`src/rtl/truth_table_sweeper_pkg.sv`:
```
// Shared types and constants for the truth-table sweeper.
package truth_table_sweeper_pkg;

    localparam int N_MINTERMS = 16;
    localparam int IDX_W      = 4;

    typedef enum logic [1:0] {
        IDLE   = 2'd0,
        DRIVE  = 2'd1,
        SAMPLE = 2'd2,
        DONE   = 2'd3
    } sweep_state_t;

    function automatic logic is_last_idx(input logic [IDX_W-1:0] idx);
        return idx == IDX_W'(N_MINTERMS - 1);
    endfunction

endpackage

```
`src/rtl/truth_table_sweeper_sync2.sv`:
```
// Two-flop synchronizer for the returned function output; clears to 0 in reset.
module sync2 (
    input  logic clk,
    input  logic rst,
    input  logic i_d,
    output logic o_q
);

    logic r_meta;
    logic r_sync;

    always_ff @(posedge clk or posedge rst) begin
        if (rst) begin
            r_meta <= 1'b0;
            r_sync <= 1'b0;
        end else begin
            r_meta <= i_d;
            r_sync <= r_meta;
        end
    end

    assign o_q = r_sync;

endmodule

```
`src/rtl/truth_table_sweeper.sv`:
```
// Sweeps all 16 minterms into a mux stage and compares the returned value with an expected table.
// Optional build macro SWEEPER_STOP_ON_FAIL_EN ends the sweep at the first mismatch.
//
//   state  | meaning
//   IDLE   | waiting for start after reset, g high
//   DRIVE  | minterm index driven, g low, settle counter running
//   SAMPLE | synchronized res captured and compared for one cycle
//   DONE   | results held, done high, waiting for the next start
module truth_table_sweeper
    import truth_table_sweeper_pkg::*;
#(
    parameter int SETTLE_CYCLES = 4
) (
    input  logic                  clk,
    input  logic                  rst,
    input  logic                  start,
    input  logic [N_MINTERMS-1:0] expected,
    input  logic                  res,
    output logic                  x,
    output logic                  y,
    output logic                  z,
    output logic                  w,
    output logic                  g,
    output logic                  busy,
    output logic                  done,
    output logic                  pass,
    output logic [N_MINTERMS-1:0] captured,
    output logic [IDX_W-1:0]      fail_idx,
    output logic                  fail_valid
);

    // Counter reloads to SETTLE_CYCLES-1 so the terminal count lands on the last DRIVE cycle.
    localparam logic [3:0] SETTLE_LOAD = 4'(SETTLE_CYCLES - 1);

    sweep_state_t          r_state;
    sweep_state_t          w_state_next;
    logic [IDX_W-1:0]      r_idx;
    logic [3:0]            r_settle;
    logic [N_MINTERMS-1:0] r_expected;
    logic [N_MINTERMS-1:0] r_captured;
    logic [IDX_W-1:0]      r_fail_idx;
    logic                  r_fail_valid;
    logic                  w_res_s;
    logic                  w_settled;
    logic                  w_mismatch;
    logic                  w_last;

    sync2 u_sync2 (
        .clk (clk),
        .rst (rst),
        .i_d (res),
        .o_q (w_res_s)
    );

    assign w_settled  = (r_settle == 4'd0);
    assign w_last     = is_last_idx(r_idx);
    assign w_mismatch = (r_state == SAMPLE) && (w_res_s != r_expected[r_idx]);

    always_ff @(posedge clk or posedge rst) begin
        if (rst) begin
            r_state <= IDLE;
        end else begin
            r_state <= w_state_next;
        end
    end

    always_comb begin
        w_state_next = r_state;
        case (r_state)
            IDLE, DONE: begin
                if (start) begin
                    w_state_next = DRIVE;
                end
            end
            DRIVE: begin
                if (w_settled) begin
                    w_state_next = SAMPLE;
                end
            end
            SAMPLE: begin
`ifdef SWEEPER_STOP_ON_FAIL_EN
                if (w_last || w_mismatch) begin
                    w_state_next = DONE;
                end else begin
                    w_state_next = DRIVE;
                end
`else
                if (w_last) begin
                    w_state_next = DONE;
                end else begin
                    w_state_next = DRIVE;
                end
`endif
            end
            default: begin
                w_state_next = IDLE;
            end
        endcase
    end

    always_ff @(posedge clk or posedge rst) begin
        if (rst) begin
            r_idx        <= '0;
            r_settle     <= '0;
            r_expected   <= '0;
            r_captured   <= '0;
            r_fail_idx   <= '0;
            r_fail_valid <= 1'b0;
        end else begin
            case (r_state)
                IDLE, DONE: begin
                    if (start) begin
                        r_expected   <= expected;
                        r_captured   <= '0;
                        r_fail_idx   <= '0;
                        r_fail_valid <= 1'b0;
                        r_idx        <= '0;
                        r_settle     <= SETTLE_LOAD;
                    end
                end
                DRIVE: begin
                    if (!w_settled) begin
                        r_settle <= r_settle - 4'd1;
                    end
                end
                SAMPLE: begin
                    r_captured[r_idx] <= w_res_s;
                    if (w_mismatch && !r_fail_valid) begin
                        r_fail_idx   <= r_idx;
                        r_fail_valid <= 1'b1;
                    end
                    if (w_state_next == DRIVE) begin
                        r_idx    <= r_idx + 1'b1;
                        r_settle <= SETTLE_LOAD;
                    end
                end
                default: begin
                end
            endcase
        end
    end

    // Outputs decode straight from registers so reset reaches them without a clock edge.
    assign {x, y, z, w} = r_idx;
    assign busy         = (r_state == DRIVE) || (r_state == SAMPLE);
    assign g            = ~busy;
    assign done         = (r_state == DONE);
    assign pass         = done && !r_fail_valid;
    assign captured     = r_captured;
    assign fail_idx     = r_fail_idx;
    assign fail_valid   = r_fail_valid;

endmodule

```
`config.mk`:
```
export PLATFORM = asap7
export DESIGN_NAME = truth_table_sweeper
export DESIGN_NICKNAME = d
export VERILOG_FILES = /design/src/rtl/truth_table_sweeper_pkg.sv /design/src/rtl/truth_table_sweeper_sync2.sv /design/src/rtl/truth_table_sweeper.sv
export SDC_FILE = /design/constraint.sdc
export NUM_CORES = 1
export LEC_CHECK = 0
export ABC_AREA = 1
export BUFFER_PORTS_ARGS = -buffer_cell BUFx2_ASAP7_75t_R
export CORE_UTILIZATION = 51
export CORNER = BC
export CTS_CLUSTER_DIAMETER = 40
export DETAILED_ROUTE_END_ITERATION = 8
export MAX_ROUTING_LAYER = M5
export PLACE_DENSITY = 0.75
export SLEW_MARGIN = 20
export SYNTH_ARGS = -nofsm -noshare
export SYNTH_HDL_FRONTEND = slang
export SYNTH_SLANG_ARGS = --single-unit
```
`constraint.sdc`:
```
# times in ps, capacitances in fF
create_clock -name clk -period 510 [get_ports clk]
set_clock_uncertainty 10 [all_clocks]
set_input_delay 102 -clock clk [delete_from_list [all_inputs] [get_ports clk]]
set_output_delay 102 -clock clk [all_outputs]
set_load 5 [all_outputs]
```
* Yosys cells after proc, flatten, opt, wreduce, memory -nomap -nowiden
Cells that the tools add are included.
** Cells by class
- Muxes and demuxes :: 23
- Bitwise operators :: 1
- Equal/unequal tests :: 10
- Reduce and logical (&&, ||, !) cells :: 15
- Magnitude comparators :: 2
- $add $sub $neg :: 2
** Operator list (count)
- 16-bit one-hot mux with 2 select lines :: 1
- 4-bit two-way mux :: 6
- 16-bit bitwise mux :: 1
- 16-bit two-way mux :: 1
- 4-bit one-hot mux with 2 select lines :: 2
- 4-bit one-hot mux with 3 select lines :: 1
- 3-bit AND reduction :: 3
- 2-bit inequality test (second input constant) :: 4
- 2-bit two-way mux :: 3
- 2-bit one-hot mux with 3 select lines :: 1
- 4-bit by 5-bit < comparator with 1-bit output (second input constant) :: 1
- 4-bit by 1-bit adder with 4-bit output (second input constant) :: 1
- 1-bit binary-select mux with 4-bit select :: 1
- 1-bit demux with 4-bit select :: 1
- 2-bit by 1-bit equality test with 1-bit output (second input constant) :: 2
- 2-bit equality test (second input constant) :: 2
- 4-bit equality test (second input constant) :: 1
- 4-bit by 1-bit >= comparator with 1-bit output (second input constant) :: 1
- 1-bit logical AND :: 4
- 4-bit zero test :: 1
- 1-bit two-way mux :: 4
- 2-bit AND reduction :: 2
- 4-bit by 1-bit subtractor with 4-bit output (second input constant) :: 1
- 2-bit zero test :: 1
- other kinds (7) :: 7
** Storage, ports and cells
- Flip-flop bits (word level) :: 49
- Bits of input ports :: 20
- Output and inout bits :: 29
- Logic and storage cells :: 62

* Logic depth before layout (Yosys ltp)
Gate-level depths: netlist of run 1.
- Depth in word-level cells :: 7
- Mapped depth :: 13
- Gate-level depth less buffers :: 11

* Cells and area by module
From an unflattened synthesis of run 1, not the netlist that was laid out.
** Second synthesis, totals
- Cell total of the unflattened synthesis :: 328
- Area, all modules :: 43.448 um^2
** By module, submodules not included
- truth_table_sweeper :: area each 42.428 um^2, instances 1, sequential area each 17.817 um^2, cells an instance 322
- sync2 :: area each 1.021 um^2, instances 1, sequential area each 0.758 um^2, cells an instance 6

* Least setup slack after synthesis of run 1
Ideal clock, no wire load.
- Path kind :: register to output
- Start :: register r_state[0]
- End :: output port busy
- Buffers on the path :: 0
- Cell stages (with the launch flop) :: 5
- Data required time :: 398.0 ps
- Slack :: 273.7 ps
- Arrival :: 124.3 ps
- Cells stage by stage :: DFFASRHQNx1 -> INVx1 -> AND2x2 -> NOR2x2 -> INVx1
** On the way
- Cells in the longest elaborated chain, start to end :: 2
- Elaborated cells on any way between the ends :: 3
- Classes of those cells :: eq/ne: 2; reduce/logical: 1
** RTL lines
- start, declared :: RTL line truth_table_sweeper.sv:35 : sweep_state_t r_state;
- start signal, assigned :: RTL line truth_table_sweeper.sv:63 : r_state <= w_state_next;
- 2-bit by 1-bit equality test with 1-bit output / 2-bit equality test (equally long branches) :: RTL line truth_table_sweeper.sv:145 : assign busy = (r_state == DRIVE) || (r_state == SAMPLE);
- 1-bit logical OR (*) :: RTL line truth_table_sweeper.sv:145
- end, declared :: RTL line truth_table_sweeper.sv:24 : output logic busy,
Mark *: on every way between the ends. The rest lies on a longest branch, timed or not.

* Worst setup path in the final report of run 1
Ends and elaborated chain as after synthesis.

==> results of run 1 <==
-- where the power goes --
| group | internal (µW) | switching [µW] | total, µW |
|---|---|---|---|
| Combinational | 7.85 | 16.1 | 24.0 |
| Clock | 42.5 | 45.4 | 87.9 |
| Sequential | 105 | 2.15 | 107 |
-- cells in the mapped netlist --
cell type | number | area [µm²]
AND2x4 | 1 | 0.1458
BUFx2 | 8 | 0.5832
INVx2 | 5 | 0.2916
NOR2x1 | 39 | 3.412
DFFASRHQNx1 | 49 | 18.57
OR4x1 | 3 | 0.3062
NAND2x2 | 2 | 0.2916
AO32x1 | 16 | 1.866
AND2x2 | 14 | 1.225
AOI21x1 | 13 | 1.516
OAI21x1 | 18 | 2.100
NAND3x1 | 1 | 0.1604
BUFx4f | 1 | 0.1166
AO21x1 | 20 | 1.750
AO22x1 | 2 | 0.2624
AND3x1 | 12 | 1.050
BUFx12f | 2 | 0.5249
AND4x1 | 1 | 0.1021
BUFx3 | 1 | 0.08748
INVx3 | 1 | 0.07290
OA211x2 | 2 | 0.2333
NAND2x1 | 25 | 2.187
XOR2x2 | 1 | 0.1604
TIEHIx1 | 1 | 0.04374
NOR2x2 | 8 | 1.166
INVx8 | 1 | 0.1458
INVx1 | 54 | 2.362
OR3x1 | 1 | 0.08748
BUFx6f | 1 | 0.1458
-- path summary, 6_finish.rpt --
kind	startpoint	end	slack, ps	cells past startpoint
worst max-delay path	r_state[0]	busy	154	5
worst min-delay path	u_sync2.r_meta	u_sync2.o_q	21	1
worst max register to register	r_state[0]	captured[8]	183	6
worst min register to register	u_sync2.r_meta	u_sync2.o_q	21	1
min in group asynchronous	rst	r_state[0]	78	3
max in group asynchronous	rst	r_idx[3]	381	3
-- cells by family after synthesis --
| family | count (synthesis) |
|---|---|
| AOI/OAI and AO/OA | 71 |
| xor gates and xnor gates | 1 |
| buffers and inverters | 74 |
| DFF | 49 |
| other | 1 |
| and+or+nand+nor | 107 |
-- routing by layer --
layer / up-vias / GRT usage [%] / share of wire, %
M1: 1095 / - / -
M2: 1497 / 16.99 / 40
M3: 168 / 15.60 / 49
M4: 31 / 1.728 / 7.1
M5: 0 / 2.864 / 3.9
M6: 0 / - / 0
M7: - / - / 0
-- cell usage in the layout, fill, tap and decap left out, types with 3 or more instances in the layout --
cell | netlist | routed
BUFx2 | 8 | 54
DFFASRHQNx1 | 49 | 49
AND3x1 | 12 | 12
OR4x1 | 3 | 3
NOR2x1 | 39 | 39
INVx1 | 54 | 54
AO32x1 | 16 | 16
NOR2x2 | 8 | 8
AO21x1 | 20 | 20
AND2x2 | 14 | 14
INVx2 | 5 | 5
AOI21x1 | 13 | 13
NAND2x1 | 25 | 25
OAI21x1 | 18 | 18
TIEHIx1 | 1 | 49
-- state kept, by name, summed over array words and instances, names as in the netlist --
register / cells
captured: 16
r_expected: 16
fail_idx: 4
r_idx: 4
r_settle: 4
r_state: 2
fail_valid: 1
u_sync2.o_q: 1
u_sync2.r_meta: 1
-- per-stage QoR --
stage          util, %  power [µW]  worst slack [ps]  cells
2_1_floorplan        -       126.0             273.7    351
3_3_place_gp     61.14       133.8             195.3    451
3_5_place_dp     61.14       134.0             192.1    451
4_1_cts          62.31       219.9             153.3    459
5_1_grt          62.31       225.1             142.7    459
6_report         62.31       218.6             153.7    459
-- critical path: stages (launching register included) --
cell         delay, ps
DFFASRHQNx1         51
INVx1               12
NOR2x1              65
NOR2x2              38
INVx1               12
BUFx2               21
-- final cells by class --
type                    instances  area (µm²)  area share [%]
inverters                      61       2.872           5.988
clock buffers                   8      0.9040           1.884
tie cells                      49       2.143           4.468
flip-flops and latches         49       18.57           38.72
repair buffers                 49       3.587           7.477
well taps                      64       1.866           3.891
multi-input cells             179       18.02           37.57
==> out/metrics.csv, run 1 <==
metric;value;unit
critical path launch point type;register;
sequential share of the synthesized area;45.34;%
final cycle utilization of the critical path;69.86;%
kind of critical path;register to output pin;
die area;120.2;µm²
initial core utilization;53.22;%
Clock Root Buffer;BUFx2;
Fillers;440;
Die X;10.96;µm
Area Overhead vs Synth;17.08;%
total CTS buffers;5;
crit end category;output pin;
hold buffer count at cts;0;
remaining antenna violation count after routing;0;
Post CTS Setup Buffer Count;0;
Via Count;2791;
Slew Limit Fails;0;
total wire length;722;µm
worst hold slack;21.43;ps
Worst-Skew Late Latency;42;ps
M2 wire length;288;µm
IO Count;49;
GP Congestion;0.5699;
WL M3;354;µm
CTS tree;built;
Port Buffers;48;
PwrDens;4558;mW/mm²
GRT Total Usage;9.930;%
#FFs+latches synth;49;
hpwl dp;547.1;µm
Max-Cap Viols;0;
GR Overflow Total;0;
Synth Cell Area;40.97;µm²
DR WL M4;51;µm
core area;76.98;µm²
CTS Buffer Depth;2;
Final Setup Violations;0;
post_cts resized;0;
post-synthesis simple-gate area fraction;24.73;%
post-route cell area;47.97;µm²
largest family of logic cells by synthesized area;simple AND/OR/NAND/NOR gates;
n_diodes;0;
post-DR vias/cell;6.081;
# clock sinks;49;
Final min period;356.3;ps
HP Class;register to register;
Adder-Cell Fraction of Synth Area;0;%
Worst-Margin Slew;163.1;ps
Initial DRC Count;26;
Synth Instances;303;
leakage;0.02431;µW
Rel. slew slack;49.04;%
first-pass GRT wire length;1.207;mm
layout cell share with drive strength beyond 1;23.29;%
IR drop worst, VDD;1308;µV
Compound-Gate Fraction of Synth Area;18.86;%
largest net degree at the start of global routing;50;
Critical Path RT;398;ps
Clock Pin Slew Worst Setup and Hold Paths;32;ps
H-Tree Depth;2;
Layout Nets;414;
Fin. Hold Viols;0;
Worst EP arrival;244;ps
xor/xnor cell area share of the yosys netlist;0.3915;%
yosys warns;1;
wire per inst;1.573;µm
Avg Inst Size Synth;0.1352;µm²
drt first pass iters;3;
DRC violation count after routing;0;
CP max FO;22;
FP Rows;32;
placed cell area;47.06;µm²
Die Ht;10.96;µm
vias in the first global route;2657;
RSZ-0062 raised after global routing;no;
outcome;complete, no violations;
setup TNS;0;ps
Max Clk Rate;2.807;GHz
count of different cell masters after synthesis;29;
Note: power is estimated with default switching activity, not from simulation.
==> inputs of run 2 (changes only) <==
Clock period 510 ps to 350 ps, I/O delays scaled along.
==> out/metrics.csv, run 2 (same netlist as run 1, synthesis figures left out) <==
metric;value;unit;change
RSZ-0062 raised after global routing;no;;unchanged
worst hold slack;14.53;ps;was 21.43 ps
critical path's largest stage delay;91;ps;was 65 ps
Worst-Skew Late Latency;41;ps;was 42 ps
Post CTS Setup Buffer Count;0;;unchanged
H-Tree Depth;2;;unchanged
Worst-Margin Slew;118.6;ps;was 163.1 ps
Via Count;2732;;was 2791
outcome;complete, no violations;;unchanged
CTS Buffer Depth;2;;unchanged
Critical Path Slowest Stage Cell;DFFASRHQNx1;;was NOR2x1
n_diodes;0;;unchanged
initial core utilization;53.22;%;unchanged
grt M3 use;13.93;%;was 15.60%
post_cts resized;0;;unchanged
Top delay family on crit path;flip-flops;;was simple AND/OR/NAND/NOR gates
wire per inst;1.557;µm;was 1.573 µm
Area Overhead vs Synth;16.80;%;was 17.08%
reg-to-reg slack, setup;93;ps;was 183 ps
leakage;0.02427;µW;was 0.02431 µW
Final min period;276.1;ps;
first-pass GRT wire length;1.198;mm;was 1.207 mm
placed insts;453;;was 451
gr busiest metal;M2;;unchanged
Final Non-Filler Cells;460;;was 459
kind of critical path;register to output pin;;unchanged
critical path launch point type;register;;unchanged
layout cell share with drive strength beyond 1;23.48;%;was 23.29%
post-DR vias/cell;5.939;;was 6.081
GP Congestion;0.5894;;was 0.5699
crit end category;output pin;;unchanged
M2 Use GR;18.97;%;was 16.99%
CP Buf/Inv Count;2;;was 3
IO Count;49;;unchanged
Fin. Hold Viols;0;;unchanged
Clock Pin Slew Worst Setup and Hold Paths;30;ps;was 32 ps
largest net degree at the start of global routing;50;;unchanged
total wire length;716;µm;was 722 µm
Cell Chain, Critical Path;INVx3 -> BUFx2;;was INVx1 -> NOR2x1 -> NOR2x2 -> INVx1 -> BUFx2
CP max FO;13;;was 22
hold buffer count at cts;0;;unchanged
die area;120.2;µm²;unchanged
Die X;10.96;µm;unchanged
Slew Limit Fails;0;;unchanged
GR Layer Usage M4;2.160;%;was 1.728%
CTS tree;built;;unchanged
Initial DRC Count;62;;was 26
GRT Total Usage;9.870;%;was 9.930%
drt first pass iters;4;;was 3
total power;290.2;µW;was 218.6 µW
IR drop worst, VDD;1466;µV;was 1308 µV
Max Clk Rate;3.622;GHz;
Layout Nets;416;;was 414
Rel. slew slack;62.93;%;was 49.04%
Max-Cap Viols;0;;unchanged
HP Class;input port to register;;was register to register
Critical Path RT;270;ps;was 398 ps
Final Setup Violations;0;;unchanged
# clock sinks;49;;unchanged
total CTS buffers;5;;unchanged
Worst EP arrival;196;ps;was 244 ps
DRC violation count after routing;0;;unchanged
most frequent cells in the layout;INVx1, BUFx2, DFFASRHQNx1, TIEHIx1, NOR2x1;;unchanged
Port Buffers;48;;unchanged
FP Rows;32;;unchanged
Clock Root Buffer;BUFx2;;unchanged
PwrDens;6064;mW/mm²;was 4558 mW/mm²
remaining antenna violation count after routing;0;;unchanged
hpwl dp;548.5;µm;was 547.1 µm
vias in the first global route;2556;;was 2657
setup TNS;0;ps;unchanged
final core occ;62.16;%;was 62.31%
core area;76.98;µm²;unchanged
Die Ht;10.96;µm;unchanged
final cycle utilization of the critical path;78.88;%;
GR Overflow Total;0;;unchanged
==> run 2: final timing paths <==
kind	from	endpoint	cells after the start
worst max register to register	r_state[0]	r_idx[2]	6
max in group asynchronous	rst	r_expected[2]	3
worst min-delay path	res	u_sync2.r_meta	1
worst min register to register	u_sync2.r_meta	u_sync2.o_q	1
min in group asynchronous	rst	u_sync2.r_meta	3
worst max-delay path	r_idx[1]	z	2
==> run 2: layer usage <==
layer	wire, µm	vias to the layer above
M7	0	-
M6	0	0
M5	24	0
M4	54	30
M3	340	129
M2	296	1475
M1	-	1098
==> run 2: cell type report <==
class | instances | area [µm²]
clock buffers | 7 | 0.6124
well taps | 64 | 1.866
tie cells | 49 | 2.143
multi-input cells | 179 | 18.02
repair buffers | 51 | 3.762
inverters | 61 | 2.872
fillers | 442 | 29.13
flip-flops and latches | 49 | 18.57
==> run 2: where the power goes <==
group | total (µW) | internal, µW | leakage [µW] | switching [µW]
clock | 99.5 | 36.0 | 0.000413 | 63.5
sequential | 156 | 152 | 0.00556 | 3.40
combinational | 35.0 | 11.4 | 0.0183 | 23.5
==> run 2: per-stage QoR <==
| stage | setup slack (ps) | cell area [µm²] |
|---|---|---|
| floorplan | 137.2 | 43.07 |
| global placement | 101.4 | 47.24 |
| detailed placement | 99.49 | 47.24 |
| CTS | 73.57 | 47.85 |
| global route | 67.20 | 47.85 |
| finish | 73.94 | 47.85 |
